[config.mk]
export PLATFORM = asap7
export DESIGN_NAME = ram_port_arbiter
export DESIGN_NICKNAME = d
export VERILOG_FILES = /design/src/rtl/ram_port_arbiter_pkg.sv /design/src/rtl/ram_port_arbiter_lane_split.sv /design/src/rtl/ram_port_arbiter.sv
export SDC_FILE = /design/constraint.sdc
export NUM_CORES = 1
export LEC_CHECK = 0
export ABC_AREA = 1
export BUFFER_PORTS_ARGS = -buffer_cell BUFx2_ASAP7_75t_R
export CORE_MARGIN = 1.5
export CORE_UTILIZATION = 51
export CORNER = TC
export DETAILED_ROUTE_END_ITERATION = 7
export PLACE_DENSITY_LB_ADDON = 0.1
export SLEW_MARGIN = 20
export SYNTH_ARGS = -nofsm -noshare
export SYNTH_HDL_FRONTEND = slang
export SYNTH_SLANG_ARGS = --single-unit
[constraint.sdc]
# times in ps, capacitances in fF
create_clock -name clk -period 420 [get_ports clk]
set_input_delay 42 -clock clk [delete_from_list [all_inputs] [get_ports clk]]
set_output_delay 42 -clock clk [all_outputs]
set_load 1 [all_outputs]
[src/rtl/ram_port_arbiter_pkg.sv]
// Shared encodings and lane helpers for the two-requester RAM port arbiter.
package ram_port_arbiter_pkg;

  localparam logic [1:0] SZ_B = 2'd0;
  localparam logic [1:0] SZ_H = 2'd1;
  localparam logic [1:0] SZ_W = 2'd2;

  localparam int WORD_BYTES = 4;

  typedef enum logic {
    ST_IDLE  = 1'b0,
    ST_SPLIT = 1'b1
  } state_t;

  // Lane mask of an access of the given size placed at lane 0.
  function automatic logic [WORD_BYTES-1:0] size_lanes(input logic [1:0] size);
    case (size)
      SZ_B:    return 4'b0001;
      SZ_H:    return 4'b0011;
      default: return 4'b1111;
    endcase
  endfunction

  // Bit mask keeping only the bytes covered by an access of the given size.
  function automatic logic [31:0] size_mask(input logic [1:0] size);
    case (size)
      SZ_B:    return 32'h0000_00FF;
      SZ_H:    return 32'h0000_FFFF;
      default: return 32'hFFFF_FFFF;
    endcase
  endfunction

endpackage

[src/rtl/ram_port_arbiter_lane_split.sv]
// Lane placement for one RAM access: positions the request across two
// consecutive words and returns the half belonging to the requested phase.
module ram_lane_split
  import ram_port_arbiter_pkg::*;
(
  input  logic [1:0]  k,
  input  logic [1:0]  size,
  input  logic [31:0] wdata,
  input  logic        phase,
  output logic [3:0]  lane_mask,
  output logic [31:0] wdata_sh,
  output logic        split
);

  logic [2*WORD_BYTES-1:0] mask2w;
  logic [63:0]             data2w;

  // Shift the request into a two-word window; the upper word is the spill-over.
  always_comb begin
    mask2w    = {4'b0000, size_lanes(size)} << k;
    data2w    = {32'h0, wdata} << {k, 3'b000};
    split     = |mask2w[7:4];
    lane_mask = phase ? mask2w[7:4] : mask2w[3:0];
    wdata_sh  = phase ? data2w[63:32] : data2w[31:0];
  end

endmodule

[src/rtl/ram_port_arbiter.sv]
// Round-robin arbiter sharing one aligned RAM port between two requesters;
// misaligned accesses crossing a word are split into two word accesses.
module ram_port_arbiter
  import ram_port_arbiter_pkg::*;
#(
  parameter int SCALE = 10
) (
  input  logic             clk,
  input  logic             rst,
  input  logic             req0,
  output logic             gnt0,
  input  logic             wr0,
  input  logic [1:0]       size0,
  input  logic [SCALE-1:0] addr0,
  input  logic [31:0]      wdata0,
  output logic             done0,
  output logic [31:0]      rdata0,
  input  logic             req1,
  output logic             gnt1,
  input  logic             wr1,
  input  logic [1:0]       size1,
  input  logic [SCALE-1:0] addr1,
  input  logic [31:0]      wdata1,
  output logic             done1,
  output logic [31:0]      rdata1,
  output logic             ram_oe,
  output logic [SCALE-1:0] ram_addr,
  output logic [3:0]       ram_we,
  output logic [31:0]      ram_wdata,
  input  logic [31:0]      ram_rdata
);

  state_t state, state_n;
  logic   rr_last;

  logic             sel, sel_wr, issue_p0;
  logic [1:0]       sel_size;
  logic [SCALE-1:0] sel_addr;
  logic [31:0]      sel_wdata;

  logic             wr_s, own_s;
  logic [1:0]       size_s, k_s;
  logic [31:0]      wdata_s;
  logic [SCALE-3:0] word_s, word_nxt;

  logic        ls_phase, ls_split;
  logic [1:0]  ls_k, ls_size;
  logic [31:0] ls_wdata, ls_wdata_sh;
  logic [3:0]  ls_mask;

  logic        vld_p1, own_p1, wr_p1, split_p1;
  logic [1:0]  size_p1, k_p1;
  logic [31:0] lo_p1, rd_raw, rd_val;
  logic [4:0]  rd_sh;

  // Pick the requester: a tie goes to the one that did not win last.
  always_comb begin
    sel       = (req0 && req1) ? ~rr_last : req1;
    sel_wr    = sel ? wr1 : wr0;
    sel_size  = sel ? size1 : size0;
    sel_addr  = sel ? addr1 : addr0;
    sel_wdata = sel ? wdata1 : wdata0;
  end

  assign issue_p0 = (state == ST_IDLE) && rst && (req0 || req1);
  assign word_nxt = word_s + (SCALE-2)'(1);

  assign ls_phase = (state == ST_SPLIT);
  assign ls_k     = ls_phase ? k_s : sel_addr[1:0];
  assign ls_size  = ls_phase ? size_s : sel_size;
  assign ls_wdata = ls_phase ? wdata_s : sel_wdata;

  ram_lane_split u_lane_split (
    .k         (ls_k),
    .size      (ls_size),
    .wdata     (ls_wdata),
    .phase     (ls_phase),
    .lane_mask (ls_mask),
    .wdata_sh  (ls_wdata_sh),
    .split     (ls_split)
  );

  // State register.
  always_ff @(posedge clk) begin
    if (!rst) state <= ST_IDLE;
    else      state <= state_n;
  end

  // Next state, grants and the RAM port drive for the current access.
  always_comb begin
    state_n   = state;
    gnt0      = 1'b0;
    gnt1      = 1'b0;
    ram_oe    = 1'b0;
    ram_addr  = '0;
    ram_we    = 4'b0000;
    ram_wdata = 32'h0;
    case (state)
      ST_IDLE: begin
        if (issue_p0) begin
          gnt0      = ~sel;
          gnt1      = sel;
          ram_oe    = 1'b1;
          ram_addr  = {sel_addr[SCALE-1:2], 2'b00};
          ram_we    = sel_wr ? ls_mask : 4'b0000;
          ram_wdata = ls_wdata_sh;
          if (ls_split) state_n = ST_SPLIT;
        end
      end
      ST_SPLIT: begin
        state_n = ST_IDLE;
        if (rst) begin
          ram_oe    = 1'b1;
          ram_addr  = {word_nxt, 2'b00};
          ram_we    = wr_s ? ls_mask : 4'b0000;
          ram_wdata = ls_wdata_sh;
        end
      end
      default: state_n = ST_IDLE;
    endcase
  end

  // Round-robin history moves only when both requesters competed.
  always_ff @(posedge clk) begin
    if (!rst)                         rr_last <= 1'b1;
    else if (issue_p0 && req0 && req1) rr_last <= sel;
  end

  // Hold the granted request for the second half of a split access.
  always_ff @(posedge clk) begin
    if (issue_p0 && ls_split) begin
      wr_s    <= sel_wr;
      size_s  <= sel_size;
      k_s     <= sel_addr[1:0];
      wdata_s <= sel_wdata;
      own_s   <= sel;
      word_s  <= sel_addr[SCALE-1:2];
    end
  end

  // ---- stage p0 -> p1: last RAM access issued, completion pending ----
  always_ff @(posedge clk) begin
    if (!rst) vld_p1 <= 1'b0;
    else      vld_p1 <= (issue_p0 && !ls_split) || (state == ST_SPLIT);
  end

  // Attributes of the pending completion, plus the low word of a split read.
  always_ff @(posedge clk) begin
    if (state == ST_SPLIT) begin
      own_p1   <= own_s;
      wr_p1    <= wr_s;
      size_p1  <= size_s;
      k_p1     <= k_s;
      split_p1 <= 1'b1;
      lo_p1    <= ram_rdata;
    end else begin
      own_p1   <= sel;
      wr_p1    <= sel_wr;
      size_p1  <= sel_size;
      k_p1     <= sel_addr[1:0];
      split_p1 <= 1'b0;
    end
  end

  // Right-align the returned bytes, merging both words for a split read.
  always_comb begin
    rd_sh  = {k_p1, 3'b000};
    rd_raw = split_p1 ? ((lo_p1 >> rd_sh) | (ram_rdata << (6'd32 - {1'b0, rd_sh})))
                      : (ram_rdata >> rd_sh);
    rd_val = rd_raw & size_mask(size_p1);
    done0  = rst && vld_p1 && !own_p1;
    done1  = rst && vld_p1 && own_p1;
    rdata0 = (done0 && !wr_p1) ? rd_val : 32'h0;
    rdata1 = (done1 && !wr_p1) ? rd_val : 32'h0;
  end

endmodule

[asap7_excerpts/config.mk]
# From asap7/config.mk (excerpt)
# The design's config.mk overrides what is set with ?=.
export DONT_USE_CELLS          = *x1p*_ASAP7* *xp*_ASAP7*
export DONT_USE_CELLS          += SDF* ICG*
export MIN_ROUTING_LAYER       ?= M2
export MIN_CLK_ROUTING_LAYER   ?= M4
export MAX_ROUTING_LAYER       ?= M7
[asap7_excerpts/tech.lef]
# From asap7/lef/asap7_tech_1x_201209.lef (excerpt)
LAYER M2
  TYPE ROUTING ;
  DIRECTION HORIZONTAL ;
  WIDTH 0.018 ;
  PITCH 0.045 0.036 ;
END M2
LAYER M3
  TYPE ROUTING ;
  DIRECTION VERTICAL ;
  PITCH 0.036 ;
  WIDTH 0.018 ;
END M3
LAYER M4
  TYPE ROUTING ;
  DIRECTION HORIZONTAL ;
  PITCH 0.048 ;
  WIDTH 0.024 ;
END M4
LAYER M5
  TYPE ROUTING ;
  DIRECTION VERTICAL ;
  PITCH 0.048 ;
  WIDTH 0.024 ;
END M5
LAYER M6
  TYPE ROUTING ;
  DIRECTION HORIZONTAL ;
  PITCH 0.064 ;
  WIDTH 0.032 ;
END M6
LAYER M7
  TYPE ROUTING ;
  DIRECTION VERTICAL ;
  PITCH 0.064 ;
  WIDTH 0.032 ;
  TYPE ROUTING ;
  DIRECTION VERTICAL ;
END M7
# From asap7/lef/asap7sc7p5t_28_R_1x_220121a.lef (excerpt)
SITE asap7sc7p5t
  CLASS CORE ;
  SIZE 0.054 BY 0.270 ;
END asap7sc7p5t
[asap7_excerpts/setRC.tcl]
# From asap7/setRC.tcl (excerpt)
# Resistance in kohm and capacitance in fF, per um of wire. Final timing uses extracted values instead.
set_layer_rc -layer M2 -resistance 4.62311E-02 -capacitance 1.84542E-01
set_layer_rc -layer M3 -resistance 3.63251E-02 -capacitance 1.53955E-01
set_layer_rc -layer M4 -resistance 2.03083E-02 -capacitance 1.89434E-01
set_layer_rc -layer M5 -resistance 1.93005E-02 -capacitance 1.71593E-01
set_layer_rc -layer M6 -resistance 1.18619E-02 -capacitance 1.76146E-01
set_layer_rc -layer M7 -resistance 1.25311E-02 -capacitance 1.47030E-01
set_wire_rc -signal -resistance 3.23151E-02 -capacitance 1.73323E-01
set_wire_rc -clock -resistance 5.13971E-02 -capacitance 1.44549E-01
[asap7_excerpts/cells.lib]
/* Excerpt of the cell library that the flow read, with its values unchanged. Cells: for some kinds
   of gate, the type with the most instances after synthesis of the first run. Some cells of the
   worst setup path after synthesis of the first run are included. Delay tables are given for some
   arcs of that path. The other tables are samples, cut to their first index points. All files have
   the units and conditions of the first. Everything else is left out. */
/* asap7/lib/NLDM/asap7sc7p5t_AO_RVT_TT_nldm_211120.lib.gz */
library (asap7sc7p5t_AO_RVT_TT_nldm_211120) {
  delay_model : table_lookup;
  capacitive_load_unit (1,ff);
  leakage_power_unit : "1pW";
  time_unit : "1ps";
  voltage_unit : "1V";
  nom_temperature : 25;
  nom_voltage : 0.7;
  operating_conditions (PVT_0P7V_25C) {
    process : 1;
    temperature : 25;
    voltage : 0.7;
  }
  lu_table_template (delay_template_7x7_x1) {
    variable_1 : input_net_transition;
    variable_2 : total_output_net_capacitance;
  }
  cell (AO21x1_ASAP7_75t_R) {
    area : 0.08748;
    leakage_power () {
      value : 121.333;
    }
    pin (Y) {
      direction : output;
      function : "(A1 * A2) + (B)";
    }
    pin (A1) {
      direction : input;
      capacitance : 0.556025;
    }
    pin (A2) {
      direction : input;
      capacitance : 0.57002;
    }
    pin (B) {
      direction : input;
      capacitance : 0.570737;
    }
  }
  cell (AOI21x1_ASAP7_75t_R) {
    area : 0.11664;
    pin (Y) {
      direction : output;
      function : "(!A1 * !B) + (!A2 * !B)";
      timing () {
        related_pin : "A2";
        timing_sense : negative_unate;
        timing_type : combinational;
        cell_fall (delay_template_7x7_x1) {
          index_1 ("5, 10, 20, 40, 80, 160, 320");
          index_2 ("0.36, 0.72, 1.44, 2.88, 5.76, 11.52, 23.04");
          values ( \
            "6.73673, 7.811, 9.91174, 14.0489, 22.2616, 38.611, 71.2848", \
            "7.90629, 9.02455, 11.1392, 15.2868, 23.5011, 39.8788, 72.515", \
            "9.68339, 10.9649, 13.3614, 17.7008, 25.9404, 42.3269, 74.9015", \
            "12.2613, 13.8808, 16.7794, 21.8327, 30.7354, 47.1422, 79.8268", \
            "15.6422, 17.7701, 21.5903, 27.9274, 38.5339, 56.5924, 89.5696", \
            "19.6547, 22.5813, 27.8031, 36.315, 50.07, 71.9554, 108.557", \
            "24.397, 28.3656, 35.4219, 46.8271, 65.4933, 93.9671, 138.275" \
          );
        }
      }
    }
    pin (A1) {
      direction : input;
      capacitance : 1.11252;
    }
    pin (A2) {
      direction : input;
      capacitance : 0.963289;
    }
    pin (B) {
      direction : input;
      capacitance : 1.13437;
    }
  }
}
/* asap7/lib/NLDM/asap7sc7p5t_INVBUF_RVT_TT_nldm_220122.lib.gz */
library (asap7sc7p5t_INVBUF_RVT_TT_nldm_211120) {
  lu_table_template (delay_template_7x7_x1) {
    variable_1 : input_net_transition;
    variable_2 : total_output_net_capacitance;
  }
  cell (BUFx6f_ASAP7_75t_R) {
    area : 0.1458;
    pin (Y) {
      direction : output;
      function : "A";
      timing () {
        related_pin : "A";
        timing_sense : positive_unate;
        timing_type : combinational;
        cell_fall (delay_template_7x7_x1) {
          index_1 ("5, 10, 20, 40, 80, 160, 320");
          index_2 ("2.88, 5.76, 11.52, 23.04, 46.08, 92.16, 184.32");
          values ( \
            "15.8558, 18.1043, 21.8641, 28.5753, 41.4033, 66.7055, 117.228", \
            "17.6858, 19.9362, 23.7036, 30.4251, 43.2495, 68.5685, 119.083", \
            "21.2604, 23.4789, 27.2467, 33.9522, 46.7578, 72.028, 122.543", \
            "27.2737, 29.6023, 33.501, 40.2615, 53.0502, 78.4474, 128.971", \
            "35.5785, 38.1133, 42.1747, 49.1103, 61.9839, 87.2891, 137.748", \
            "46.8189, 49.6562, 54.0969, 61.3466, 74.2953, 99.6163, 150.213", \
            "62.2754, 65.5446, 70.569, 78.3292, 91.6669, 116.761, 167" \
          );
        }
      }
    }
    pin (A) {
      direction : input;
      capacitance : 1.20287;
    }
  }
}
/* asap7/lib/NLDM/asap7sc7p5t_OA_RVT_TT_nldm_211120.lib.gz */
library (asap7sc7p5t_OA_RVT_TT_nldm_211120) {
  power_lut_template (power_template_7x7_x1) {
    variable_1 : input_transition_time;
    variable_2 : total_output_net_capacitance;
  }
  cell (OAI21x1_ASAP7_75t_R) {
    area : 0.11664;
    leakage_power () {
      value : 140.085;
    }
    pin (Y) {
      direction : output;
      function : "(!A1 * !A2) + (!B)";
      internal_power () {
        related_pin : "B";
        when : "(!A1 * A2)";
        rise_power (power_template_7x7_x1) {
          index_1 ("5, 10, 20");
          index_2 ("0.72, 1.44");
          values ( \
            "0.340016, 0.343668", \
            "0.330112, 0.336726", \
            "0.325808, 0.327741" \
          );
        }
      }
    }
    pin (A1) {
      direction : input;
      capacitance : 1.1124;
    }
    pin (A2) {
      direction : input;
      capacitance : 0.952497;
    }
    pin (B) {
      direction : input;
      capacitance : 1.25069;
    }
  }
}
/* asap7/lib/NLDM/asap7sc7p5t_SEQ_RVT_TT_nldm_220123.lib */
library (asap7sc7p5t_SEQ_RVT_TT_nldm_220123) {
  lu_table_template (delay_template_7x7) {
    variable_1 : input_net_transition;
    variable_2 : total_output_net_capacitance;
  }
  cell (DFFHQNx1_ASAP7_75t_R) {
    area : 0.2916;
    pin (QN) {
      direction : output;
      function : "IQN";
      timing () {
        related_pin : "CLK";
        timing_sense : non_unate;
        timing_type : rising_edge;
        cell_fall (delay_template_7x7) {
          index_1 ("5, 10, 20, 40, 80, 160, 320");
          index_2 ("0.72, 1.44, 2.88, 5.76, 11.52, 23.04, 46.08");
          values ( \
            "45.3965, 50.6291, 58.9449, 71.3712, 92.0028, 130.155, 205.035", \
            "47.1353, 52.3665, 60.6831, 73.1098, 93.7363, 131.906, 206.78", \
            "50.4067, 55.6394, 63.9543, 76.3841, 97.0178, 135.181, 210.049", \
            "56.0443, 61.2689, 69.5821, 82.014, 102.663, 140.816, 215.688", \
            "63.7522, 69.0054, 77.3232, 89.7627, 110.403, 148.556, 223.446", \
            "74.2208, 79.4393, 87.7537, 100.194, 120.85, 159.017, 233.905", \
            "88.24, 93.4425, 101.744, 114.199, 134.848, 173.039, 247.907" \
          );
        }
      }
    }
    pin (CLK) {
      direction : input;
      capacitance : 0.474736;
    }
    pin (D) {
      direction : input;
      capacitance : 0.558822;
    }
    ff (IQN,IQNN) {
      clocked_on : "CLK";
      next_state : "!D";
    }
  }
}
/* asap7/lib/NLDM/asap7sc7p5t_SIMPLE_RVT_TT_nldm_211120.lib.gz */
library (asap7sc7p5t_SIMPLE_RVT_TT_nldm_211120) {
  cell (NOR2x1_ASAP7_75t_R) {
    area : 0.08748;
    leakage_power () {
      value : 82.0628;
    }
    pin (Y) {
      direction : output;
      function : "(!A * !B)";
    }
    pin (A) {
      direction : input;
      capacitance : 1.00136;
    }
    pin (B) {
      direction : input;
      capacitance : 1.01718;
    }
  }
}
* Word level (Yosys, flattened, before mapping)
Cells that the tools add are included.
** Word-level totals
- Word-level logic and storage cells :: 88
- Bits in read-only memories :: 0
- Memories :: 0
- Input bits :: 126
- Output and inout bits :: 115
- Register bits :: 88
- Bits in latches :: 0
- RAM bits :: 0
** Cells by class
- Multipliers :: 0
- Equality and inequality tests :: 2
- $add $sub $neg :: 2
- Shift operators :: 5
- Div/mod/pow operators :: 0
- Reduce and logical (&&, ||, !) cells :: 20
- Multiplexer cells :: 39
- Bitwise logic cells :: 5
- $lt $le $gt $ge :: 0
** Operators by type and width (count)
- $mux W32 :: 8
- $pmux W32 S2 :: 2
- $shl A32 B5 Y64 :: 1
- $shr A32 B5 Y32 :: 2
- $and A32 B32 Y32 :: 1
- $or A32 B32 Y32 :: 1
- $shl A32 B6 Y32 :: 1
- $mux W10 :: 3
- $mux W4 :: 5
- $pmux W10 S2 :: 1
- $pmux W4 S2 :: 2
- $mux W1 :: 13
- $logic_and A1 B1 Y1 :: 12
- $add A8 B1 Y8 const B :: 1
- $shl A4 B2 Y8 :: 1
- $mux W2 :: 3
- $sub A6 B5 Y6 const A :: 1
- $eq A2 B1 Y1 const B :: 2
- $logic_not A2 Y1 :: 2
- $pmux W1 S2 :: 2
- $reduce_or A4 Y1 :: 1
- $logic_not A1 Y1 :: 3
- $not A1 Y1 :: 3
- $logic_or A1 B1 Y1 :: 2

* Longest topological paths before layout
Gate-level depths: netlist of the first run.
- Depth in word-level cells :: 11
- Depth in mapped cells :: 13
- Gate-level depth less buffers :: 10

* Modules after synthesis
From an unflattened synthesis of the first run, not the netlist that was laid out.
** Second synthesis, totals
- Cell total of the unflattened synthesis :: 1211
- Area, all modules :: 135.055 um2
** Modules (own cells, without submodules)
- ram_port_arbiter :: cells an instance 998, seq. area each 25.661 um2, instances 1, area an instance 113.214 um2
- ram_lane_split :: cells an instance 213, seq. area each 0.000 um2, instances 1, area an instance 21.841 um2

* Least setup slack after synthesis of the first run
No wires, ideal clock.
- Path kind :: flip-flop to output port
- Start :: register rr_last
- End :: output ram_we[0]
- Slack :: 84.6 ps
- Data arrival time :: 293.4 ps
- Data required time :: 378.0 ps
- Cell stages (with the launch flop) :: 13
- Path buffers :: 4
- Cells stage by stage :: DFFHQNx1 > OAI21x1 > BUFx3 > NAND2x1 > NAND2x1 > AOI21x1 > BUFx3 > AOI21x1 > NOR2x1 > BUFx6f > BUFx12f > NAND2x1 > AOI21x1
** Between the ends
- Longest elaborated chain between the ends :: 11
- Elaborated cells on any way between the ends :: 17
- Those cells by class :: eq/ne (1); shift (1); mux (13); bitwise (1); reduce/logical (1)
** RTL lines
- from (decl) :: line ram_port_arbiter.sv:34 : logic rr_last;
- from (signal assigned) :: line ram_port_arbiter.sv:126 : else if (issue_p0 && req0 && req1) rr_last <= sel;
- $not A1 Y1 (*) :: line ram_port_arbiter.sv:58 : sel = (req0 && req1) ? ~rr_last : req1;
- $mux W1 (*) :: line ram_port_arbiter.sv:58
- $mux W2 :: line ram_port_arbiter.sv:60 : sel_size = sel ? size1 : size0;
- $mux W2 :: line ram_port_arbiter.sv:70 : assign ls_size = ls_phase ? size_s : sel_size;
- $eq A2 B1 Y1 or $logic_not A2 Y1 (tied branches) :: line ram_port_arbiter_pkg.sv:17 : case (size)
- $pmux W4 S2 :: line ram_port_arbiter_pkg.sv:17
- $shl A4 B2 Y8 :: line ram_port_arbiter_lane_split.sv:20 : mask2w = {4'b0000, size_lanes(size)} << k;
- $mux W4 :: line ram_port_arbiter_lane_split.sv:23 : lane_mask = phase ? mask2w[7:4] : mask2w[3:0];
- $mux W4, on equally long branches :: line ram_port_arbiter.sv:115, ram_port_arbiter.sv:105
- $mux W4, on equally long branches :: line ram_port_arbiter.sv:112, ram_port_arbiter.sv:100
- $pmux W4 S2 (*) :: line ram_port_arbiter.sv:98 : case (state)
- to (decl) :: line ram_port_arbiter.sv:28 : output logic [3:0] ram_we,
Every way passes the cells marked *; elsewhere a longest branch is shown, timed or not.

* Final worst setup path of the first run
- Start :: register state (netlist: ls_phase)
- End :: output ram_wdata[6]
** Between the ends
- Longest elaborated chain between the ends :: 5
- Elaborated cells on any way between the ends :: 10
- Those cells by class :: shift (1); mux (6); bitwise (1); reduce/logical (2)
** RTL lines
- from (decl) :: line ram_port_arbiter.sv:33 : state_t state, state_n;
- from (signal assigned) :: line ram_port_arbiter.sv:86 : else state <= state_n;
- $mux W32 (tied with other cells) :: line ram_port_arbiter.sv:71 : assign ls_wdata = ls_phase ? wdata_s : sel_wdata;
- $shl A32 B5 Y64 or $logic_and A1 B1 Y1 (tied branches) :: line ram_port_arbiter_lane_split.sv:21, ram_port_arbiter.sv:65
- $mux W32 or $logic_and A1 B1 Y1 (tied branches) :: line ram_port_arbiter_lane_split.sv:24, ram_port_arbiter.sv:65
- $mux W32, on equally long branches :: line ram_port_arbiter.sv:112, ram_port_arbiter.sv:100
- $pmux W32 S2 (*) :: line ram_port_arbiter.sv:98
- to (decl) :: line ram_port_arbiter.sv:29 : output logic [31:0] ram_wdata,
Marked as above.

* The excerpt's cells in the synthesized netlist of the first run
** Instances and area
- NOR2x1 :: count 161, area of all instances 14.084 um2
- AO21x1 :: count 159, area of all instances 13.909 um2
- OAI21x1 :: count 147, area of all instances 17.146 um2
- DFFHQNx1 :: count 88, area of all instances 25.661 um2
- AOI21x1 :: count 75, area of all instances 8.748 um2
- BUFx6f :: count 2, area of all instances 0.292 um2
- other types (20) :: count 626, area of all instances 54.806 um2
- all cells :: count 1258, area of all instances 134.646 um2

* Cell delays on the worst setup path before layout of the first run
No wires, ideal clock.
** Start of the path
- Path kind :: flip-flop to output port
- Clock arrival at the launching flip-flop :: 0.0 ps
** Arc by arc
- DFFHQNx1 :: arc CLK -> QN, edges rise -> fall, slew at the input 0.0 ps, fanout 3, output load 2.81 fF, cell delay 56.8 ps, arrival at the output 56.8 ps
- OAI21x1 :: arc A1 -> Y, edges fall -> rise, slew at the input 34.5 ps, fanout 2, output load 1.62 fF, cell delay 22.8 ps, arrival at the output 79.6 ps
- BUFx3 :: arc A -> Y, edges rise -> rise, slew at the input 27.3 ps, fanout 10, output load 7.14 fF, cell delay 30.8 ps, arrival at the output 110.4 ps
- NAND2x1 :: arc B -> Y, edges rise -> fall, slew at the input 25.2 ps, fanout 1, output load 0.95 fF, cell delay 12.0 ps, arrival at the output 122.4 ps
- NAND2x1 :: arc A -> Y, edges fall -> rise, slew at the input 13.7 ps, fanout 1, output load 0.96 fF, cell delay 14.5 ps, arrival at the output 136.8 ps
- AOI21x1 :: arc A2 -> Y, edges rise -> fall, slew at the input 16.3 ps, fanout 2, output load 1.74 fF, cell delay 13.4 ps, arrival at the output 150.3 ps
- BUFx3 :: arc A -> Y, edges fall -> fall, slew at the input 20.9 ps, fanout 10, output load 8.86 fF, cell delay 31.8 ps, arrival at the output 182.1 ps
- AOI21x1 :: arc A1 -> Y, edges fall -> rise, slew at the input 24.3 ps, fanout 1, output load 1.02 fF, cell delay 15.3 ps, arrival at the output 197.3 ps
- NOR2x1 :: arc B -> Y, edges rise -> fall, slew at the input 21.8 ps, fanout 2, output load 1.83 fF, cell delay 16.7 ps, arrival at the output 214.0 ps
- BUFx6f :: arc A -> Y, edges fall -> fall, slew at the input 20.2 ps, fanout 10, output load 16.08 fF, cell delay 30.0 ps, arrival at the output 244.0 ps
- BUFx12f :: arc A -> Y, edges fall -> fall, slew at the input 23.0 ps, fanout 10, output load 12.63 fF, cell delay 25.3 ps, arrival at the output 269.3 ps
- NAND2x1 :: arc B -> Y, edges fall -> rise, slew at the input 13.2 ps, fanout 1, output load 0.96 fF, cell delay 12.2 ps, arrival at the output 281.5 ps
- AOI21x1 :: arc A2 -> Y, edges rise -> fall, slew at the input 20.0 ps, fanout 1, output load 1.00 fF, cell delay 11.9 ps, arrival at the output 293.4 ps
** End of the path
- Data arrival time :: 293.4 ps
- Data required time :: 378.0 ps
- Slack :: 84.6 ps

==> impl_metrics.json, run 1 <==
{
  "power.share.combinational_pct": 59.1,
  "violations": "setup timing",
  "yosys.cell_types.count": 26,
  "cp_slowest_stage_delay_ps": 82,
  "synth_top_area_share_pct": 19.1,
  "synth_xor_xnor_area_share_pct": 0.119,
  "synthesis.area_um2": 135,
  "n_fill_cell": 1582,
  "crit_arrival_ps": 412,
  "fmax_mhz": 2200,
  "nets": 1627,
  "crit_required_ps": 378,
  "insertion_delay_ps": 67,
  "p_leak_nw": 137,
  "cts.htree.levels": 3,
  "async_reset_ff_share_pct": 0,
  "synthTopCellsByCount": "161 x NOR2x1, 159 x AO21x1, 147 x OAI21x1",
  "crit_cells": 8,
  "wl_m4_um": 427,
  "grt_pass1_wl_um": 5610,
  "fin_crit_sh_pct": 108,
  "vias_per_cell": 7.16,
  "p_seq_share_pct": 29.2,
  "total_power_mw": 1.85,
  "maxSlewHeadroom_pct": 33.7,
  "yosysMostFrequentCell": "NOR2x1",
  "place_hpwl_um": 2810,
  "drive_gt1_share_pct": 34.3,
  "drc": 0,
  "place_congestion": 0.610,
  "min_from": "ram_rdata[16]",
  "peakVddDrop_v": 0.00420,
  "ys_top_cells_by_area": "DFFHQNx1 19%, OAI21x1 13%, NOR2x1 10%",
  "cp-startpoint": "ls_phase",
  "grtUsageTotal_pct": 11.8,
  "ys.warnings.count": 1,
  "whs_path_depth": 2,
  "rsz0062_at_grt": "yes",
  "start_util_pct": 52.2,
  "grt_max_degree": 69,
  "yosys_most_used_dff": "DFFHQNx1",
  "portBuffers": 238,
  "worst-path-buf-inv": 2,
  "swShare_pct": 45.0,
  "yosysTopAreaCell": "DFFHQNx1",
  "worstReg2RegStart": "ls_phase",
  "ios": 241,
  "intPower_mw": 1.02,
  "drt_iter0_drc": 206,
  "hold_violations": 0,
  "dieArea_um2": 370,
  "clockBufferDepth": 2,
  "placed_area_um2": 151,
  "timing.hold.ws_ps": 3.36,
  "m3_length_um": 1860,
  "wl_m2_um": 1300,
  "coreArea_um2": 258,
  "num_antenna_cells": 0,
  "clock_skew_ps": 5.36,
  "area_growth_pct": 20.0,
  "clock-root-buffer": "BUFx4",
  "worst-setup-path-type": "flip-flop to output port",
  "period_needed_ps": 454,
  "path_cells": "BUFx24 -> NOR2x1 -> AOI21x1 -> NAND2x1 -> NAND2x1 -> NOR2x1 -> OAI21x1 -> BUFx2",
  "layout_setup_ws_ps": -33.8,
  "status": "finished with violations",
  "ys_seq_area_share_pct": 19.1,
  "setup-violations-final": 34,
  "reg2reg_depth": 9,
  "fp.dieW_um": 19.2,
  "synth_comb_area_leader": "simple AND/OR/NAND/NOR gates",
  "cts_buffers": 9,
  "cts_tree": "built",
  "startpoint_type": "flip-flop",
  "crit_family": "simple AND/OR/NAND/NOR gates",
  "avgSynthCellArea_um2": 0.107,
  "final_antenna_net_count": 0,
  "synth-seq-cells": 88,
  "syn_inst": 1258,
  "end_kind": "output port",
  "powerDensity_nw_per_um2": 11500,
  "drt_pass1_iterations": 6,
  "synth_fa_ha_area_share_pct": 0,
  "die_h_um": 19.2,
  "path_clk_slew_ps": 28,
  "yosys.area_share.simple_pct": 35.4,
  "num_vias": 11600,
  "final_area_um2": 162,
  "gr-total-overflow": 0,
  "slew_violations": 0,
  "hold_path_class": "input pin to flip-flop",
  "worst_slew_pin_slew_ps": 212,
  "rows": 59,
  "dr.max_layer_used": "M7",
  "maxCapViolations": 0,
  "cp_slowest_cell": "DFFHQNx3",
  "wl_per_cell_um": 2.29,
  "clock_power_share_pct": 11.7,
  "power.switching_mw": 0.834,
  "critPathMaxFanout": 68,
  "drt-total-wl_um": 3730,
  "cts_sinks": 88,
  "grt_pass1_vias": 10700,
  "synth_compound_area_share_pct": 34.5
}
## worst paths after layout
kind                                     end  slack, ps
worst max register to register    wdata_s[9]         32
worst min register to register   wdata_s[14]         63
worst min-delay path               lo_p1[16]          3
worst max-delay path            ram_wdata[6]        -34
## layout make-up
| class | instances | area, um^2 | share of cell area, % |
|---|---|---|---|
| multi-input combinational | 931 | 95.9 | 59.4 |
| inverter | 140 | 6.25 | 3.87 |
| tie | 2 | 0.0875 | 0.0541 |
| tap | 118 | 3.44 | 2.13 |
| timing repair buffer | 329 | 27.5 | 17.0 |
| clock buffer | 14 | 2.46 | 1.53 |
| sequential | 88 | 25.7 | 15.9 |
| clock inverter | 2 | 0.219 | 0.135 |
## worst register-to-register path, stage delays in order (launching register included)
cell and delay, ps:
DFFHQNx3 82, BUFx24 40, NOR2x1 74, AOI21x1 33, AOI21x1 19, NOR2x1 22
BUFx3 24, BUFx6f 27, NAND3x1 42, NAND2x1 15
## cell families after synthesis
kind of cell,Yosys count
AOI/OAI and AO/OA,435
xor gates and xnor gates,1
buffers and inverters,239
DFF,88
other,1
and+or+nand+nor,494
## layout by cell type (no fill, tap or decap), drive strengths merged, types with 16 or more instances in the layout
cell,netlist,final
OAI21,147,147
AOI21,75,75
OA21,16,16
BUF,99,343
NAND2,143,144
NOR2,161,161
INV,140,142
NAND3,46,46
DFFHQN,88,88
OR3,34,34
AO21,159,159
AND2,101,101
## power by group through the flow
stage	Combinational, mW	Sequential, mW	Clock (mW)
after detailed placement	1.03	0.554	0
after floorplan	0.913	0.539	0
after global placement	1.02	0.553	0
after CTS	1.06	0.541	0.218
final	1.10	0.541	0.217
after global routing	1.14	0.547	0.226
## routing by layer
layer	vias to the layer above	global-route usage, %
M4	133	3.80
M1	4598	-
M5	2	2.72
M6	2	0
M2	6132	25.4
M3	754	25.1
M7	-	0.138
## per-stage QoR
step           setup TNS (ps)  utilization (%)  setup slack (ps)  std cells
2_1_floorplan               0                -              84.6       1259
3_3_place_gp                0             58.7              44.9       1551
3_5_place_dp                0             58.7              39.7       1551
4_1_cts                 -3.70             61.4             -1.71       1608
5_1_grt                  -939             62.6             -35.2       1624
6_report                 -888             62.6             -33.8       1624
## state kept, by name (all words and copies together) (netlist names)
| name | count |
|---|---|
| vld_p1 | 1 |
| word_s | 8 |
| wr_s | 1 |
| k_s | 2 |
| ls_phase | 1 |
| size_s | 2 |
| wdata_s | 32 |
| k_p1 | 2 |
| own_p1 | 1 |
| size_p1 | 2 |
| split_p1 | 1 |
| lo_p1 | 32 |
| wr_p1 | 1 |
| own_s | 1 |
| rr_last | 1 |
## repair_timing
| item | CTS | global route |
|---|---|---|
| gates cloned | 5 | 2 |
| pin swaps | 6 | 14 |
| setup buffers | 13 | 14 |
| setup endpoints to repair | 90 | 96 |
| hold endpoints to repair | 23 | 0 |
| resized for setup | 27 | 42 |
| hold buffers | 23 | 0 |
Note: power is estimated with default switching activity, not from simulation.
==> inputs of run 2 (changes only) <==
--- a/config.mk
+++ b/config.mk
@@ -15,4 +15,6 @@
 export SLEW_MARGIN = 20
 export SYNTH_ARGS = -nofsm -noshare
 export SYNTH_HDL_FRONTEND = slang
+export SYNTH_HIERARCHICAL = 1
+export SYNTH_MINIMUM_KEEP_SIZE = 0
 export SYNTH_SLANG_ARGS = --single-unit
==> run 2 against run 1 <==
Effect of this change: the run still ends with setup timing unresolved; combinational power is essentially flat; clock power shrank 25%; via count grew 1.5%; largest cell class unchanged.
==> impl_metrics.json, run 2 <==
{
  "status": "finished with violations",
  "violations": "setup timing",
  "crit_family": "compound AO/OA/AOI/OAI gates",
  "wl_per_cell_um": 2.21,
  "place_congestion": 0.582,
  "cp_slowest_stage_delay_ps": 60,
  "synth-seq-cells": 88,
  "avgSynthCellArea_um2": 0.112,
  "intPower_mw": 0.986,
  "ys_seq_area_share_pct": 19.0,
  "fin_crit_sh_pct": 105,
  "yosysMostFrequentCell": "AOI21x1",
  "syn_inst": 1211,
  "worst-setup-path-type": "flip-flop to output port",
  "final_cell_mix": "292 x BUFx2, 175 x AOI21x1, 160 x AND2x2",
  "hold_violations": 0,
  "clock_power_share_pct": 8.9,
  "crit_arrival_ps": 399,
  "reg2reg_depth": 15,
  "portBuffers": 238,
  "critPathMaxFanout": 8,
  "synth_compound_area_share_pct": 37.4,
  "path_common_cell": "AOI21x1",
  "power.share.combinational_pct": 61.7,
  "synthTopCellsByCount": "175 x AOI21x1, 164 x AND2x2, 157 x NOR2x1",
  "end_kind": "output port",
  "die_h_um": 19.3,
  "path_clk_slew_ps": 35,
  "ys.warnings.count": 33,
  "regArea_um2": 25.7,
  "yosysTopAreaCell": "DFFHQNx1",
  "grt_pass1_wl_um": 5520,
  "peakVddDrop_v": 0.00485,
  "p_seq_share_pct": 29.4,
  "synth_top_area_share_pct": 19.0,
  "power.switching_mw": 0.852,
  "worst_slew_pin_slew_ps": 213,
  "layout_setup_ws_ps": -20.8,
  "rows": 59,
  "setup-violations-final": 36,
  "multi_input_area_um2": 99.1,
  "clockBufferDepth": 2,
  "n_fill_cell": 1529,
  "finalNonFillerCells": 1643,
  "dieArea_um2": 371,
  "coreArea_um2": 259,
  "p_leak_nw": 146,
  "cts_tree": "built",
  "num_antenna_cells": 0,
  "final_area_um2": 167,
  "drc": 0,
  "period_needed_ps": 441,
  "num_vias": 11800,
  "yosys.cell_types.count": 28,
  "drt_pass1_iterations": 4,
  "vias_per_cell": 7.18,
  "cts_buffers": 9,
  "worst-path-buf-inv": 4,
  "rsz0062_at_grt": "yes",
  "drt_iter0_drc": 203,
  "insertion_delay_ps": 69,
  "rrSetupSlack_ps": 21,
  "powerDensity_nw_per_um2": 11000,
  "fp.dieW_um": 19.3,
  "startpoint_type": "flip-flop",
  "async_reset_ff_share_pct": 0,
  "area_growth_pct": 23.8,
  "grt_pass1_vias": 10700,
  "final_antenna_net_count": 0,
  "worstReg2RegStart": "rr_last",
  "maxCapViolations": 0,
  "grt_max_degree": 66,
  "gr-total-overflow": 0,
  "place_hpwl_um": 2640,
  "path_cells": "INVx1 -> AO21x2 -> AND2x4 -> AOI21x1 -> AOI21x1 -> BUFx3 -> NAND2x2 -> BUFx6f -> NOR2x1 -> AOI21x1 -> NAND2x1 -> AND2x2 -> BUFx2",
  "swShare_pct": 46.3,
  "drive_gt1_share_pct": 43.9,
  "start_util_pct": 52.2,
  "r2r_end": "word_s[4]",
  "ios": 241,
  "yosys.area_share.simple_pct": 34.4,
  "ys_top_cells_by_area": "DFFHQNx1 19%, AOI21x1 15%, OAI21x1 13%",
  "maxSlewHeadroom_pct": 33.5,
  "grtUsageTotal_pct": 11.5,
  "nets": 1646,
  "total_power_mw": 1.84,
  "crit_required_ps": 378,
  "reg_top3": "lo_p1 x32, wdata_s x32, word_s x8",
  "cts_sinks": 88,
  "cp-startpoint": "rr_last",
  "clock_skew_ps": 6.09,
  "layout_commonest_cell": "BUFx2",
  "fmax_mhz": 2270,
  "dp_cells": 1512,
  "yosys_most_used_dff": "DFFHQNx1",
  "slew_violations": 0,
  "drt-total-wl_um": 3630,
  "placed_area_um2": 151,
  "synth_comb_area_leader": "compound AO/OA/AOI/OAI gates",
  "endpoint": "ram_wdata[20]",
  "crit_cells": 13,
  "cp_slowest_cell": "DFFHQNx1",
  "timing.hold.ws_ps": 3.22,
  "finalSetupTns_ps": -514,
  "synth_fa_ha_area_share_pct": 0,
  "clock-root-buffer": "BUFx4",
  "hold_path_class": "input pin to flip-flop",
  "cts.htree.levels": 3,
  "synthesis.area_um2": 135,
  "synth_xor_xnor_area_share_pct": 0.119
}
-- run 2: changes by cell type after synthesis, sizes merged, moves of 25 or more --
cell / before / now
AND2: 101 / 164
AO21: 159 / 107
AOI21: 75 / 175
INV: 140 / 76
NAND2: 143 / 99
NAND3: 46 / 15
NOR3: 0 / 25
OR3: 34 / 5
-- run 2: logic make-up (layout without fill, tap and decap cells) --
group,count (synthesis),count (layout)
other,1,2
DFF,88,88
AOI/OAI and AO/OA,461,461
xor gates and xnor gates,1,1
and+or+nand+nor,490,492
buffers and inverters,170,481
-- run 2: worst min path at each step --
stage	slack (ps)	end	cells past startpoint	from
finish	3	word_s[6]	5	addr0[8]
global route	0.03	word_s[6]	5	addr0[8]
CTS	0.07	word_s[6]	5	addr0[8]
detailed placement	52	word_s[7]	1	word_s[7]
global placement	52	word_s[7]	1	word_s[7]
floorplan	49	lo_p1[0]	1	ram_rdata[0]
-- run 2: power groups by stage --
| stage | Clock, mW | Sequential [mW] | Combinational [mW] |
|---|---|---|---|
| final | 0.163 | 0.541 | 1.13 |
| after global routing | 0.172 | 0.549 | 1.18 |
| after CTS | 0.165 | 0.542 | 1.09 |
| after detailed placement | 0 | 0.554 | 1.03 |
| after global placement | 0 | 0.553 | 1.02 |
| after floorplan | 0 | 0.538 | 0.923 |
-- run 2: per-layer routing --
metal / GRT usage [%] / vias up / routed length (um)
M1: - / 4597 / -
M2: 27.9 / 6290 / 1440
M3: 21.8 / 749 / 1660
M4: 3.50 / 160 / 377
M5: 2.82 / 2 / 147
M6: 0 / 0 / 3
M7: 0 / - / 0
-- run 2: worst reg2reg max path, stage delays in order (launching register included) --
cell	delay (ps)
DFFHQNx1	59
INVx1	16
AO21x2	31
AND2x2	24
AOI21x1	13
AOI21x1	17
BUFx6f	30
BUFx6f	25
AOI21x1	12
INVx2	14
OAI21x1	15
INVx1	14
AND2x2	27
BUFx3	41
NOR2x1	30
AOI21x1	15
-- run 2: repair_timing --
action,CTS,global route
hold buffers,70,0
endpoints found under the hold margin,70,0
cloned,6,2
setup buffers,16,21
pin swaps,14,19
resized for setup,60,53
setup endpoints to repair,77,82
-- run 2: cell type report --
| cell class | count | area share [%] |
|---|---|---|
| Timing Repair Buffer | 389 | 19.6 |
| Tie cell | 2 | 0.0523 |
| Clock buffer | 9 | 0.549 |
| Clock inverter | 7 | 0.863 |
| Sequential cell | 88 | 15.4 |
| Multi-Input combinational cell | 954 | 59.2 |
| Inverter | 76 | 2.29 |
| Tap cell | 118 | 2.06 |
-- run 2: per-stage QoR --
step	setup slack, ps	util [%]
2_1_floorplan	4.75	-
3_3_place_gp	23.1	58.4
3_5_place_dp	19.6	58.4
4_1_cts	-22.7	63.0
5_1_grt	-36.6	64.6
6_report	-20.8	64.6
